===== src/rtl/counter_wait_pkg.sv =====
// Shared types and default sizing for the counter_wait_sum block.
package counter_wait_pkg;

  typedef enum logic [1:0] {
    StIdle,
    StRun,
    StHold
  } chan_state_t;

  localparam int unsigned DefWidth = 4;
  localparam int unsigned DefNch   = 2;

endpackage


===== src/rtl/cw_channel.sv =====
// One counting channel: IDLE/RUN/HOLD FSM, wrapping counter and latched stop value.
module cw_channel
  import counter_wait_pkg::*;
#(
  parameter int unsigned WIDTH = DefWidth
) (
  input  logic             clk_i,
  input  logic             rst_i,
  input  logic             en_i,
  input  logic             abort_i,
  input  logic             launch_i,
  input  logic             fire_i,
  input  logic             cont_i,
  input  logic [WIDTH-1:0] stop_i,
  output logic [WIDTH-1:0] cnt_o,
  output logic             hold_o,
  output logic             idle_o
);

  chan_state_t      state_q, state_d;
  logic [WIDTH-1:0] cnt_q, cnt_d;
  logic [WIDTH-1:0] stop_q, stop_d;
  logic             at_stop;

  assign at_stop = (cnt_q == stop_q);

  always_ff @(posedge clk_i or posedge rst_i) begin
    if (rst_i) begin
      state_q <= StIdle;
    end else begin
      state_q <= state_d;
    end
  end

  always_comb begin
    state_d = state_q;
    if (abort_i) begin
      state_d = StIdle;
    end else if (en_i) begin
      unique case (state_q)
        StIdle:  if (launch_i) state_d = StRun;
        StRun:   if (at_stop) state_d = StHold;
        StHold:  if (fire_i) state_d = cont_i ? StRun : StIdle;
        default: state_d = StIdle;
      endcase
    end
  end

  // Counter and stop latch advance only on enabled, non-aborted cycles.
  always_comb begin
    cnt_d  = cnt_q;
    stop_d = stop_q;
    if (!abort_i && en_i) begin
      unique case (state_q)
        StIdle: begin
          if (launch_i) begin
            cnt_d  = '0;
            stop_d = stop_i;
          end
        end
        StRun:   if (!at_stop) cnt_d = cnt_q + WIDTH'(1);
        StHold:  if (fire_i && cont_i) cnt_d = cnt_q + WIDTH'(1);
        default: cnt_d = cnt_q;
      endcase
    end
  end

  always_ff @(posedge clk_i or posedge rst_i) begin
    if (rst_i) begin
      cnt_q  <= '0;
      stop_q <= '0;
    end else begin
      cnt_q  <= cnt_d;
      stop_q <= stop_d;
    end
  end

  always_comb begin
    cnt_o  = cnt_q;
    hold_o = (state_q == StHold);
    idle_o = (state_q == StIdle);
  end

endmodule


===== src/rtl/counter_wait_sum.sv =====
// NCH lock-stepped counters; once all hold, their total is registered and flagged by done_o.
module counter_wait_sum
  import counter_wait_pkg::*;
#(
  parameter int unsigned WIDTH = DefWidth,
  parameter int unsigned NCH   = DefNch,
  localparam int unsigned SW   = WIDTH + $clog2(NCH)
) (
  input  logic                 clk_i,
  input  logic                 rst_i,
  input  logic                 start_i,
  input  logic                 abort_i,
  input  logic                 en_i,
  input  logic                 mode_cont_i,
  input  logic [NCH*WIDTH-1:0] stop_val_i,
  output logic [NCH*WIDTH-1:0] cnt_o,
  output logic [NCH-1:0]       hold_mask_o,
  output logic [SW-1:0]        sum_o,
  output logic                 done_o,
  output logic                 busy_o
);

  logic [NCH-1:0] idle_w;
  logic           all_idle;
  logic           all_hold;
  logic           launch;
  logic           fire;
  logic [SW-1:0]  total;
  logic [SW-1:0]  sum_q, sum_d;
  logic           done_q, done_d;

  assign all_idle = &idle_w;
  assign all_hold = &hold_mask_o;
  assign launch   = start_i & en_i & ~abort_i & all_idle;
  assign fire     = all_hold & en_i & ~abort_i;

  for (genvar g = 0; g < NCH; g++) begin : g_chan
    cw_channel #(
      .WIDTH(WIDTH)
    ) u_chan (
      .clk_i   (clk_i),
      .rst_i   (rst_i),
      .en_i    (en_i),
      .abort_i (abort_i),
      .launch_i(launch),
      .fire_i  (fire),
      .cont_i  (mode_cont_i),
      .stop_i  (stop_val_i[g*WIDTH +: WIDTH]),
      .cnt_o   (cnt_o[g*WIDTH +: WIDTH]),
      .hold_o  (hold_mask_o[g]),
      .idle_o  (idle_w[g])
    );
  end

  always_comb begin
    total = '0;
    for (int unsigned i = 0; i < NCH; i++) begin
      total = total + SW'(cnt_o[i*WIDTH +: WIDTH]);
    end
  end

  // With en low everything freezes, done included; abort always clears done.
  always_comb begin
    sum_d  = sum_q;
    done_d = done_q;
    if (abort_i) begin
      done_d = 1'b0;
    end else if (en_i) begin
      done_d = fire;
      if (fire) sum_d = total;
    end
  end

  always_ff @(posedge clk_i or posedge rst_i) begin
    if (rst_i) begin
      sum_q  <= '0;
      done_q <= 1'b0;
    end else begin
      sum_q  <= sum_d;
      done_q <= done_d;
    end
  end

  always_comb begin
    sum_o  = sum_q;
    done_o = done_q;
    busy_o = ~all_idle;
  end

endmodule


===== config.mk =====
export PLATFORM = ihp-sg13g2
export DESIGN_NAME = counter_wait_sum
export DESIGN_NICKNAME = d
export VERILOG_FILES = /design/src/rtl/counter_wait_pkg.sv /design/src/rtl/cw_channel.sv /design/src/rtl/counter_wait_sum.sv
export SDC_FILE = /design/constraint.sdc
export NUM_CORES = 1
export LEC_CHECK = 0
export BUFFER_PORTS_ARGS = -buffer_cell sg13g2_buf_2
export CORE_ASPECT_RATIO = 1.75
export CORE_MARGIN = 20
export CORE_UTILIZATION = 45
export CTS_BUF_LIST = sg13g2_buf_8
export CTS_CLUSTER_DIAMETER = 50
export DETAILED_ROUTE_END_ITERATION = 8
export PLACE_DENSITY = 0.69
export SLEW_MARGIN = 20
export SYNTH_ARGS = -nofsm -noshare
export SYNTH_HDL_FRONTEND = slang
export SYNTH_HIERARCHICAL = 1
export SYNTH_SLANG_ARGS = --single-unit

===== constraint.sdc =====
create_clock -name clk_i -period 1.59 [get_ports clk_i]
set_input_delay 0.0795 -clock clk_i [delete_from_list [all_inputs] [get_ports clk_i]]
set_output_delay 0.0795 -clock clk_i [all_outputs]
set_load 0.05 [all_outputs]

==> flow_summary.ini, run 1 <==
[run_status]
outcome = completed

[cts]
clkSinkCount = 26
cts_setup_buffers = 0
cts_buffer_depth = 2
cts_tree = done
cts_root_buf = buf_8
htree_num_levels = 2
clk_pin_slew_ps = 30
numCtsBuffers = 5
postCtsHoldBufs = 0
cts_resized = 0
clock_latency_ps = 140

[final_layout]
layout-drive-gt1-share_pct = 17.00
multi_input_area_sq_um = 1713
seq_area_sq_um = 1274
antennaDiodeCount = 0
nFillCells = 391
area_growth_pct = 15.11
nets = 267

[critical_path]
arrival_ps = 1480
critPathKind = reg2reg
reg2regPathDepth = 8
r2r-end = g_chan[1].u_chan/cnt_o[2]$_DFFE_PP0P_
required_ps = 1610
startpoint = g_chan[1].u_chan/state_q[1]$_DFFE_PP0P_
cp-endpoint = g_chan[1].u_chan/cnt_o[2]$_DFFE_PP0P_
r2r_slack_ps = 130
start_kind = flop
critPathMaxFanout = 7
end_kind = flop
reg2reg_from = g_chan[1].u_chan/state_q[1]$_DFFE_PP0P_

[global_route]
grt-ovfl-total = 0
grt_pass1_wl_um = 8827
grt_pass1_vias = 1464
grtUsageTotal_pct = 5.180
antenna_found_initial = 0
grt_max_degree = 9

[sta]
fin_crit_ps = 1464
fin_skew_ps = 3.024
setup_slack_ps = 125.9
grt_setup_unrepaired = no
final_hold_viol_count = 0
max_freq_ghz = 0.6830
drv_fanout = 0
tightestPinTransition_ps = 379.1
slew_headroom_pct = 84.88
period_share_pct = 92.08
setup_violations = 0
final_max_slew_viol_count = 0

[floorplan]
ioPinCount = 31
die_w_um = 103.2
rows = 28
die_h_um = 150.6
start_util_pct = 47.27
core_area_sq_um = 6655
die_area_sq_um = 15540
tap-cell-count = 0

[logic_synthesis]
synth_warnings = 5
synth-seq-area-share_pct = 40.49
syn-cell-area_sq_um = 3146
netlist-cell-type-count = 27
yosysMostFrequentCell = dfrbpq_1
synth_ff_type = dfrbpq_1
ys_ff_latch = 26
syn_inst = 196
synthTopCellsByCount = dfrbpq_1 (26), o21ai_1 (17), nor2b_1 (16)
synth_area_per_cell_sq_um = 16.05
synthTopCellsByArea = dfrbpq_1 (40%), mux2_1 (7.5%), o21ai_1 (4.9%), nor2b_1 (4.6%), xor2_1 (4.2%)
yosysTopAreaCell = dfrbpq_1
netlist.area_leader.share_pct = 40.49
synth_nets = 210

[placement]
place_hpwl_um = 4533
place_ws_ps = 153.9
portBuffers = 30
place_congestion = 0.5028

[flow_run]
cap_viol_max_count = 0

[routing]
viasPerCell = 5.881
drt_wl_total_um = 5655
num_vias = 1488
wl_per_cell_um = 22.35
drc = 0
ant_nets = 0
first_pass_iters = 4
drtIter0Drc = 100

[worst_hold_path]
hold-path-cell-count = 2
hold_path_class = in2reg

[power]
p_per_area_nw_per_um2 = 679.8
p_total_mw = 2.462
p_leak_nw = 206.5
peakVddDrop_mv = 5.468
==> per-layer routing <==
layer,global-route usage (%),wire (um)
Metal4,0,157
Metal5,0,0
Metal2,14.24,3209
Metal3,7.498,2288
==> critical path, stage by stage (launching register included) <==
cell and delay (ps):
dfrbpq_1 230, nor2b_2 140, nand3_1 160, inv_4 50, nand3b_1 80, a221oi_1 350, nor2b_1 190, o21ai_1 60
o21ai_1 80
==> worst min path at each step <==
stage	slack, ps	startpoint	endpoint
2_1_floorplan	130	abort_i	g_chan[0].u_chan/state_q[0]$_DFFE_PP0P_
6_report	120	abort_i	g_chan[1].u_chan/state_q[0]$_DFFE_PP0P_
3_5_place_dp	270	stop_val_i[1]	g_chan[0].u_chan/stop_q[1]$_DFFE_PP0P_
3_3_place_gp	270	stop_val_i[2]	g_chan[0].u_chan/stop_q[2]$_DFFE_PP0P_
5_1_grt	110	stop_val_i[1]	g_chan[0].u_chan/stop_q[1]$_DFFE_PP0P_
4_1_cts	120	stop_val_i[1]	g_chan[0].u_chan/stop_q[1]$_DFFE_PP0P_
==> per-stage QoR <==
stage               hold slack [ps]  cells  utilization, %  TNS (ps)  instance area (sq um)
global placement              268.4    246           52.48         0                   3493
finish                        123.7    253           54.42         0                   3622
detailed placement            269.0    246           52.48         0                   3493
floorplan                     132.2    196               -    -715.2                   3152
global route                  114.6    253           54.42         0                   3622
CTS                           116.6    253           54.42         0                   3622
==> placed cells by master, fill, tap and decap left out, drive strengths merged, types with 2 or more instances in the layout <==
cell    count
a21oi      11
and2        9
o21ai      17
nor2b      21
nand4       2
inv         8
nor2        9
nand2b      9
mux2       13
and3        5
buf        62
xnor2       6
dfrbpq     26
nand3      12
a22oi       2
nand3b      2
nand2      15
xor2        9
nor4        4
a221oi      8
==> layout make-up <==
| class | count | share of cell area, % |
|---|---|---|
| Clock buffer | 5 | 3.257 |
| Clock inverter | 2 | 0.3006 |
| Inverter | 6 | 1.052 |
| Multi-Input combinational cell | 157 | 47.29 |
| Sequential cell | 26 | 35.17 |
| Timing Repair Buffer | 57 | 12.93 |
==> registers in the layout (all words and copies together), names as in the netlist <==
name,count
g_chan.u_chan/cnt_o,8
g_chan.u_chan/stop_q,8
sum_o,5
g_chan.u_chan/state_q,4
done_o,1
==> where the power goes <==
group	switching [mW]	internal, mW	total [mW]
sequential	0.103	1.12	1.22
clock	0.158	0.236	0.394
combinational	0.489	0.356	0.845
==> logic make-up after synthesis <==
family	after synthesis	share of synthesized area, %
buf+inv	13	5.075
xor+xnor	15	6.921
flops	26	40.49
mux	13	7.497
compound gates	39	12.86
simple gates	90	27.16
(Power assumes the default switching activity.)
==> inputs of run 2 (changes only) <==
--- a/config.mk
+++ b/config.mk
@@ -9,7 +9,7 @@
 export CORE_ASPECT_RATIO = 1.75
 export CORE_MARGIN = 20
 export CORE_UTILIZATION = 45
-export CTS_BUF_LIST = sg13g2_buf_8
+export CTS_BUF_LIST = sg13g2_buf_4
 export CTS_CLUSTER_DIAMETER = 50
 export DETAILED_ROUTE_END_ITERATION = 8
 export PLACE_DENSITY = 0.69
==> flow_summary.ini, run 2 (same netlist as run 1, synthesis figures left out) <==
[floorplan]
ioPinCount = 31
die_area_sq_um = 15540
core_area_sq_um = 6655
tap-cell-count = 0
rows = 28
die_w_um = 103.2
die_h_um = 150.6
start_util_pct = 47.27

[cts]
numCtsBuffers = 5
clock_latency_ps = 190
cts_root_buf = buf_4
htree_num_levels = 2
cts_buffer_depth = 2
clk_pin_slew_ps = 50
cts_setup_buffers = 0
clkSinkCount = 26
postCtsHoldBufs = 0
cts_tree = done
cts_resized = 0

[sta]
final_max_slew_viol_count = 0
fin_crit_ps = 1478
max_freq_ghz = 0.6765
grt_setup_unrepaired = no
setup_violations = 0
final_hold_viol_count = 0
setup_tns_ps = 0
period_share_pct = 92.97
fin_skew_ps = 5.993
tightestPinTransition_ps = 379.5
drv_fanout = 0
slew_headroom_pct = 84.86

[routing]
drc = 0
wl_per_cell_um = 22.32
dr_wl_metal4_um = 47
metal3WireLength_um = 2301
wl_metal2_um = 3297
viasPerCell = 5.874
ant_nets = 0
drtIter0Drc = 118
drt_wl_total_um = 5646
num_vias = 1486
first_pass_iters = 4

[global_route]
grt-ovfl-total = 0
antenna_found_initial = 0
grt_max_degree = 9
grtUsageTotal_pct = 5.105
grt_pass1_vias = 1459
grt_pass1_wl_um = 8776

[critical_path]
start_kind = flop
critPathKind = reg2reg
arrival_ps = 1540
critPathMaxFanout = 7
cp-endpoint = g_chan[1].u_chan/cnt_o[2]$_DFFE_PP0P_
startpoint = g_chan[1].u_chan/state_q[1]$_DFFE_PP0P_
r2r_slack_ps = 110
reg2reg_from = g_chan[1].u_chan/state_q[1]$_DFFE_PP0P_
required_ps = 1660
reg2regPathDepth = 8
end_kind = flop
r2r-end = g_chan[1].u_chan/cnt_o[2]$_DFFE_PP0P_

[power]
p_leak_nw = 208.2
clockPowerShare_pct = 11.0
p_total_mw = 2.322
peakVddDrop_mv = 5.121
swShare_pct = 31.43
p_int_mw = 1.592
switchingPower_mw = 0.7297
p_per_area_nw_per_um2 = 649.2
power_frac_comb_pct = 36.5
power_frac_seq_pct = 52.5

[placement]
portBuffers = 30
dp.cells = 246
place_hpwl_um = 4533
place_congestion = 0.5028

[final_layout]
nets = 267
final_common_cell = buf_2
layout-drive-gt1-share_pct = 17.00
antennaDiodeCount = 0
fin_cells = 253
final_cell_mix = buf_2 (30), buf_1 (27), dfrbpq_1 (26)
area_growth_pct = 13.67

[run_status]
outcome = completed

[flow_run]
cap_viol_max_count = 0

[worst_hold_path]
hold_path_class = in2reg
## run 2: worst min-delay path by stage
stage | startpoint | end | slack (ps) | cells after the start
after floorplan | abort_i | g_chan[0].u_chan/state_q[0]$_DFFE_PP0P_ | 130 | 1
after global placement | stop_val_i[2] | g_chan[0].u_chan/stop_q[2]$_DFFE_PP0P_ | 270 | 2
after detailed placement | stop_val_i[1] | g_chan[0].u_chan/stop_q[1]$_DFFE_PP0P_ | 270 | 2
after CTS | abort_i | g_chan[1].u_chan/state_q[0]$_DFFE_PP0P_ | 70 | 2
after global routing | stop_val_i[1] | g_chan[0].u_chan/stop_q[1]$_DFFE_PP0P_ | 60 | 2
final | abort_i | g_chan[1].u_chan/state_q[0]$_DFFE_PP0P_ | 70 | 2
## run 2: stage by stage
step / utilization, % / instance area (sq um) / worst slack [ps] / hold slack [ps]
after floorplan: - / 3152 / -108.1 / 132.2
after global placement: 52.48 / 3493 / 196.0 / 268.4
after detailed placement: 52.48 / 3493 / 153.9 / 269.0
after CTS: 53.74 / 3576 / 126.2 / 66.09
after global routing: 53.74 / 3576 / 30.49 / 60.90
final: 53.74 / 3576 / 111.8 / 69.75
## run 2: worst max-delay path: stages, from the launching register on
cell and delay (ps):
dfrbpq_1 240, nor2b_2 140, nand3_1 160, inv_4 60
nand3b_1 80, a221oi_1 350, nor2b_1 190, o21ai_1 60
o21ai_1 80
## run 2: layout make-up
| class | count | area (sq um) |
|---|---|---|
| flip-flops and latches | 26 | 1274 |
| repair buffers | 57 | 468.1 |
| clock inverters | 2 | 10.89 |
| inverters | 6 | 38.10 |
| fillers | 392 | 3079 |
| multi-input cells | 157 | 1713 |
| clock buffers | 5 | 72.58 |
## run 2: power groups by stage
stage	clock network (mW)	registers, mW	logic [mW]
detailed placement	0	1.23	0.847
global route	0.289	1.24	0.915
CTS	0.269	1.22	0.851
floorplan	0	1.33	0.578
global placement	0	1.23	0.841
finish	0.256	1.22	0.846
## run 2: per-layer routing
layer | part of all wire, % | global-route usage, %
Metal2 | 58 | 13.95
Metal4 | 0.83 | 0
Metal5 | 0 | 0
Metal3 | 41 | 7.451
==> inputs of run 3 (changes only) <==
--- a/config.mk
+++ b/config.mk
@@ -6,15 +6,15 @@
 export NUM_CORES = 1
 export LEC_CHECK = 0
 export BUFFER_PORTS_ARGS = -buffer_cell sg13g2_buf_2
-export CORE_ASPECT_RATIO = 1.75
 export CORE_MARGIN = 20
 export CORE_UTILIZATION = 45
 export CTS_BUF_LIST = sg13g2_buf_4
 export CTS_CLUSTER_DIAMETER = 50
 export DETAILED_ROUTE_END_ITERATION = 8
-export PLACE_DENSITY = 0.69
+export MAX_ROUTING_LAYER = Metal4
+export PLACE_DENSITY = 0.7
+export SETUP_SLACK_MARGIN = 0.4
 export SLEW_MARGIN = 20
 export SYNTH_ARGS = -nofsm -noshare
 export SYNTH_HDL_FRONTEND = slang
-export SYNTH_HIERARCHICAL = 1
 export SYNTH_SLANG_ARGS = --single-unit
==> flow_summary.ini, run 3 <==
[routing]
dr_wl_metal4_um = 94
drt_wl_total_um = 4925
drtIter0Drc = 84
wl_metal2_um = 2648
viasPerCell = 6.092
wl_per_cell_um = 23.91
drc = 0
metal3WireLength_um = 2181
first_pass_iters = 4
num_vias = 1255
ant_nets = 0

[critical_path]
worstPathCellList = xnor2_1 -> nand4_1 -> a22oi_1 -> buf_2 -> or3_1 -> o21ai_1
critPathTopFamily = simple AND/OR/NAND/NOR gates
critPathKind = reg2reg
end_kind = flop
startpoint = g_chan[1].u_chan.cnt_o[0]$_DFFE_PP0P_
r2r_slack_ps = 480
critPathMaxFanout = 8
crit_buf_inv = 1
start_kind = flop
arrival_ps = 1180
cp_num_cells = 6
cp-endpoint = g_chan[1].u_chan.cnt_o[1]$_DFFE_PP0P_
crit_path_top_delay_cell = dfrbpq_2
required_ps = 1660
r2r-end = g_chan[1].u_chan.cnt_o[1]$_DFFE_PP0P_
max_stage_delay_ps = 240
reg2reg_from = g_chan[1].u_chan.cnt_o[0]$_DFFE_PP0P_
reg2regPathDepth = 6

[final_layout]
final_cell_mix = buf_2 (34), o21ai_1 (17), buf_1 (17)
multi_input_area_sq_um = 1279
nFillCells = 308
final_util_pct = 56.45
finalInstanceArea_sq_um = 3114
layout-drive-gt1-share_pct = 25.24
antennaDiodeCount = 0
seq_area_sq_um = 1292
nets = 219
area_growth_pct = 15.40
final_common_cell = buf_2

[cts]
clk_pin_slew_ps = 50
clkSinkCount = 26
postCtsHoldBufs = 0
htree_num_levels = 2
numCtsBuffers = 5
clock_latency_ps = 190
cts_buffer_depth = 2
cts_root_buf = buf_4
cts_tree = done

[power]
p_per_area_nw_per_um2 = 611.7
power_frac_seq_pct = 60.5
clockPowerShare_pct = 13.5
p_leak_nw = 165.7
switchingPower_mw = 0.5140
peakVddDrop_mv = 6.229
power_frac_comb_pct = 26.0
p_int_mw = 1.390
swShare_pct = 26.99

[logic_synthesis]
syn_inst = 156
netlist.area_leader.share_pct = 47.21
synth_nets = 170
syn-cell-area_sq_um = 2698
synthTopCellsByArea = dfrbpq_1 (47%), xnor2_1 (7.5%), mux2_1 (6.7%), o21ai_1 (5.7%), a21oi_1 (3.4%)
yosysMostFrequentCell = dfrbpq_1
synth_area_per_cell_sq_um = 17.29
yosysTopAreaCell = dfrbpq_1
netlist-cell-type-count = 29
synth-seq-area-share_pct = 47.21
ys_ff_latch = 26
synth_warnings = 1
synthTopCellsByCount = dfrbpq_1 (26), o21ai_1 (17), xnor2_1 (14)
synth_ff_type = dfrbpq_1

[floorplan]
tap-cell-count = 0
rows = 19
ioPinCount = 31
die_area_sq_um = 13790
core_area_sq_um = 5516
die_h_um = 117.4
start_util_pct = 48.91
die_w_um = 117.4

[placement]
post_dp_cell_area_sq_um = 2936
portBuffers = 30
place_hpwl_um = 3981
place_congestion = 0.6205

[sta]
max_freq_ghz = 0.9050
period_share_pct = 69.50
fin_skew_ps = 4.876
final_hold_viol_count = 0
hold_ws_ps = 53.41
setup_tns_ps = 0
slew_headroom_pct = 90.38
fin_crit_ps = 1105
drv_fanout = 0
grt_setup_unrepaired = yes
tightestPinTransition_ps = 241.1
final_max_slew_viol_count = 0
setup_violations = 0

[global_route]
antenna_found_initial = 0
grt_pass1_wl_um = 7869
grtUsageTotal_pct = 7.078
grt_max_degree = 9
grt_pass1_vias = 1243
grt-ovfl-total = 0

[worst_hold_path]
worstHoldStart = abort_i
hold_path_class = in2reg

[run_status]
outcome = completed

[flow_run]
cap_viol_max_count = 0
-- run 3: cell types whose count changed after synthesis, sizes merged, moves of 5 or more --
cell	before	now
nor2b	21	7
xnor2	6	14
xor2	9	1
a221oi	8	0
and2	9	2
nand2b	9	4
-- run 3: cell type report --
class                      count  area share (%)
inverter                       4          0.6993
clock buffer                   5           2.331
timing repair buffer          51           13.87
clock inverter                 3          0.5245
multi-input combinational    117           41.08
sequential                    26           41.49
-- run 3: kinds of logic (layout without fill, tap and decap cells) --
| logic type | Yosys count | in the layout | share of synthesized area, % |
|---|---|---|---|
| compound gates | 32 | 32 | 11.23 |
| xor+xnor | 15 | 15 | 8.070 |
| buf+inv | 13 | 63 | 5.515 |
| flops | 26 | 26 | 47.21 |
| mux | 10 | 10 | 6.725 |
| simple gates | 60 | 60 | 21.25 |
-- run 3: metal layers --
metal | part of all wire (%) | GRT usage (%)
Metal2 | 54 | 12.91
Metal3 | 44 | 8.015
Metal4 | 1.9 | 0
Metal5 | 0 | -
-- run 3: through the flow --
| step | std cells | total power, mW | setup WS (ps) |
|---|---|---|---|
| 2_1_floorplan | 156 | 1.536 | 373.5 |
| 5_1_grt | 206 | 1.994 | 396.8 |
| 3_3_place_gp | 188 | 1.620 | 416.4 |
| 4_1_cts | 203 | 1.901 | 402.8 |
| 6_report | 206 | 1.904 | 485.0 |
| 3_5_place_dp | 188 | 1.637 | 342.4 |
-- run 3: timing repair --
item,4_1_cts,5_1_grt
setup buffers,7,3
pin swaps,3,2
endpoints found under the setup margin,10,12
gates resized for setup,0,6
-- run 3: worst min path at each step --
stage | end | slack (ps) | depth (start not counted)
after floorplan | g_chan[0].u_chan.state_q[0]$_DFFE_PP0P_ | 130 | 1
final | g_chan[1].u_chan.state_q[0]$_DFFE_PP0P_ | 50 | 2
after global routing | g_chan[1].u_chan.state_q[0]$_DFFE_PP0P_ | 40 | 2
after CTS | g_chan[1].u_chan.state_q[0]$_DFFE_PP0P_ | 50 | 2
after global placement | g_chan[1].u_chan.state_q[1]$_DFFE_PP0P_ | 250 | 2
after detailed placement | g_chan[0].u_chan.state_q[1]$_DFFE_PP0P_ | 250 | 2
-- run 3: power groups by stage --
stage	logic (mW)	clock network, mW	registers [mW]
finish	0.495	0.257	1.15
global route	0.540	0.289	1.17
CTS	0.489	0.263	1.15
detailed placement	0.476	0	1.16
global placement	0.464	0	1.16
floorplan	0.331	0	1.21
-- run 3: worst reg2reg max path, stage by stage, from the launching register on --
cell and delay (ps):
dfrbpq_2 240, xnor2_1 130, nand4_1 170, a22oi_1 120, buf_2 140, or3_1 120
o21ai_1 70
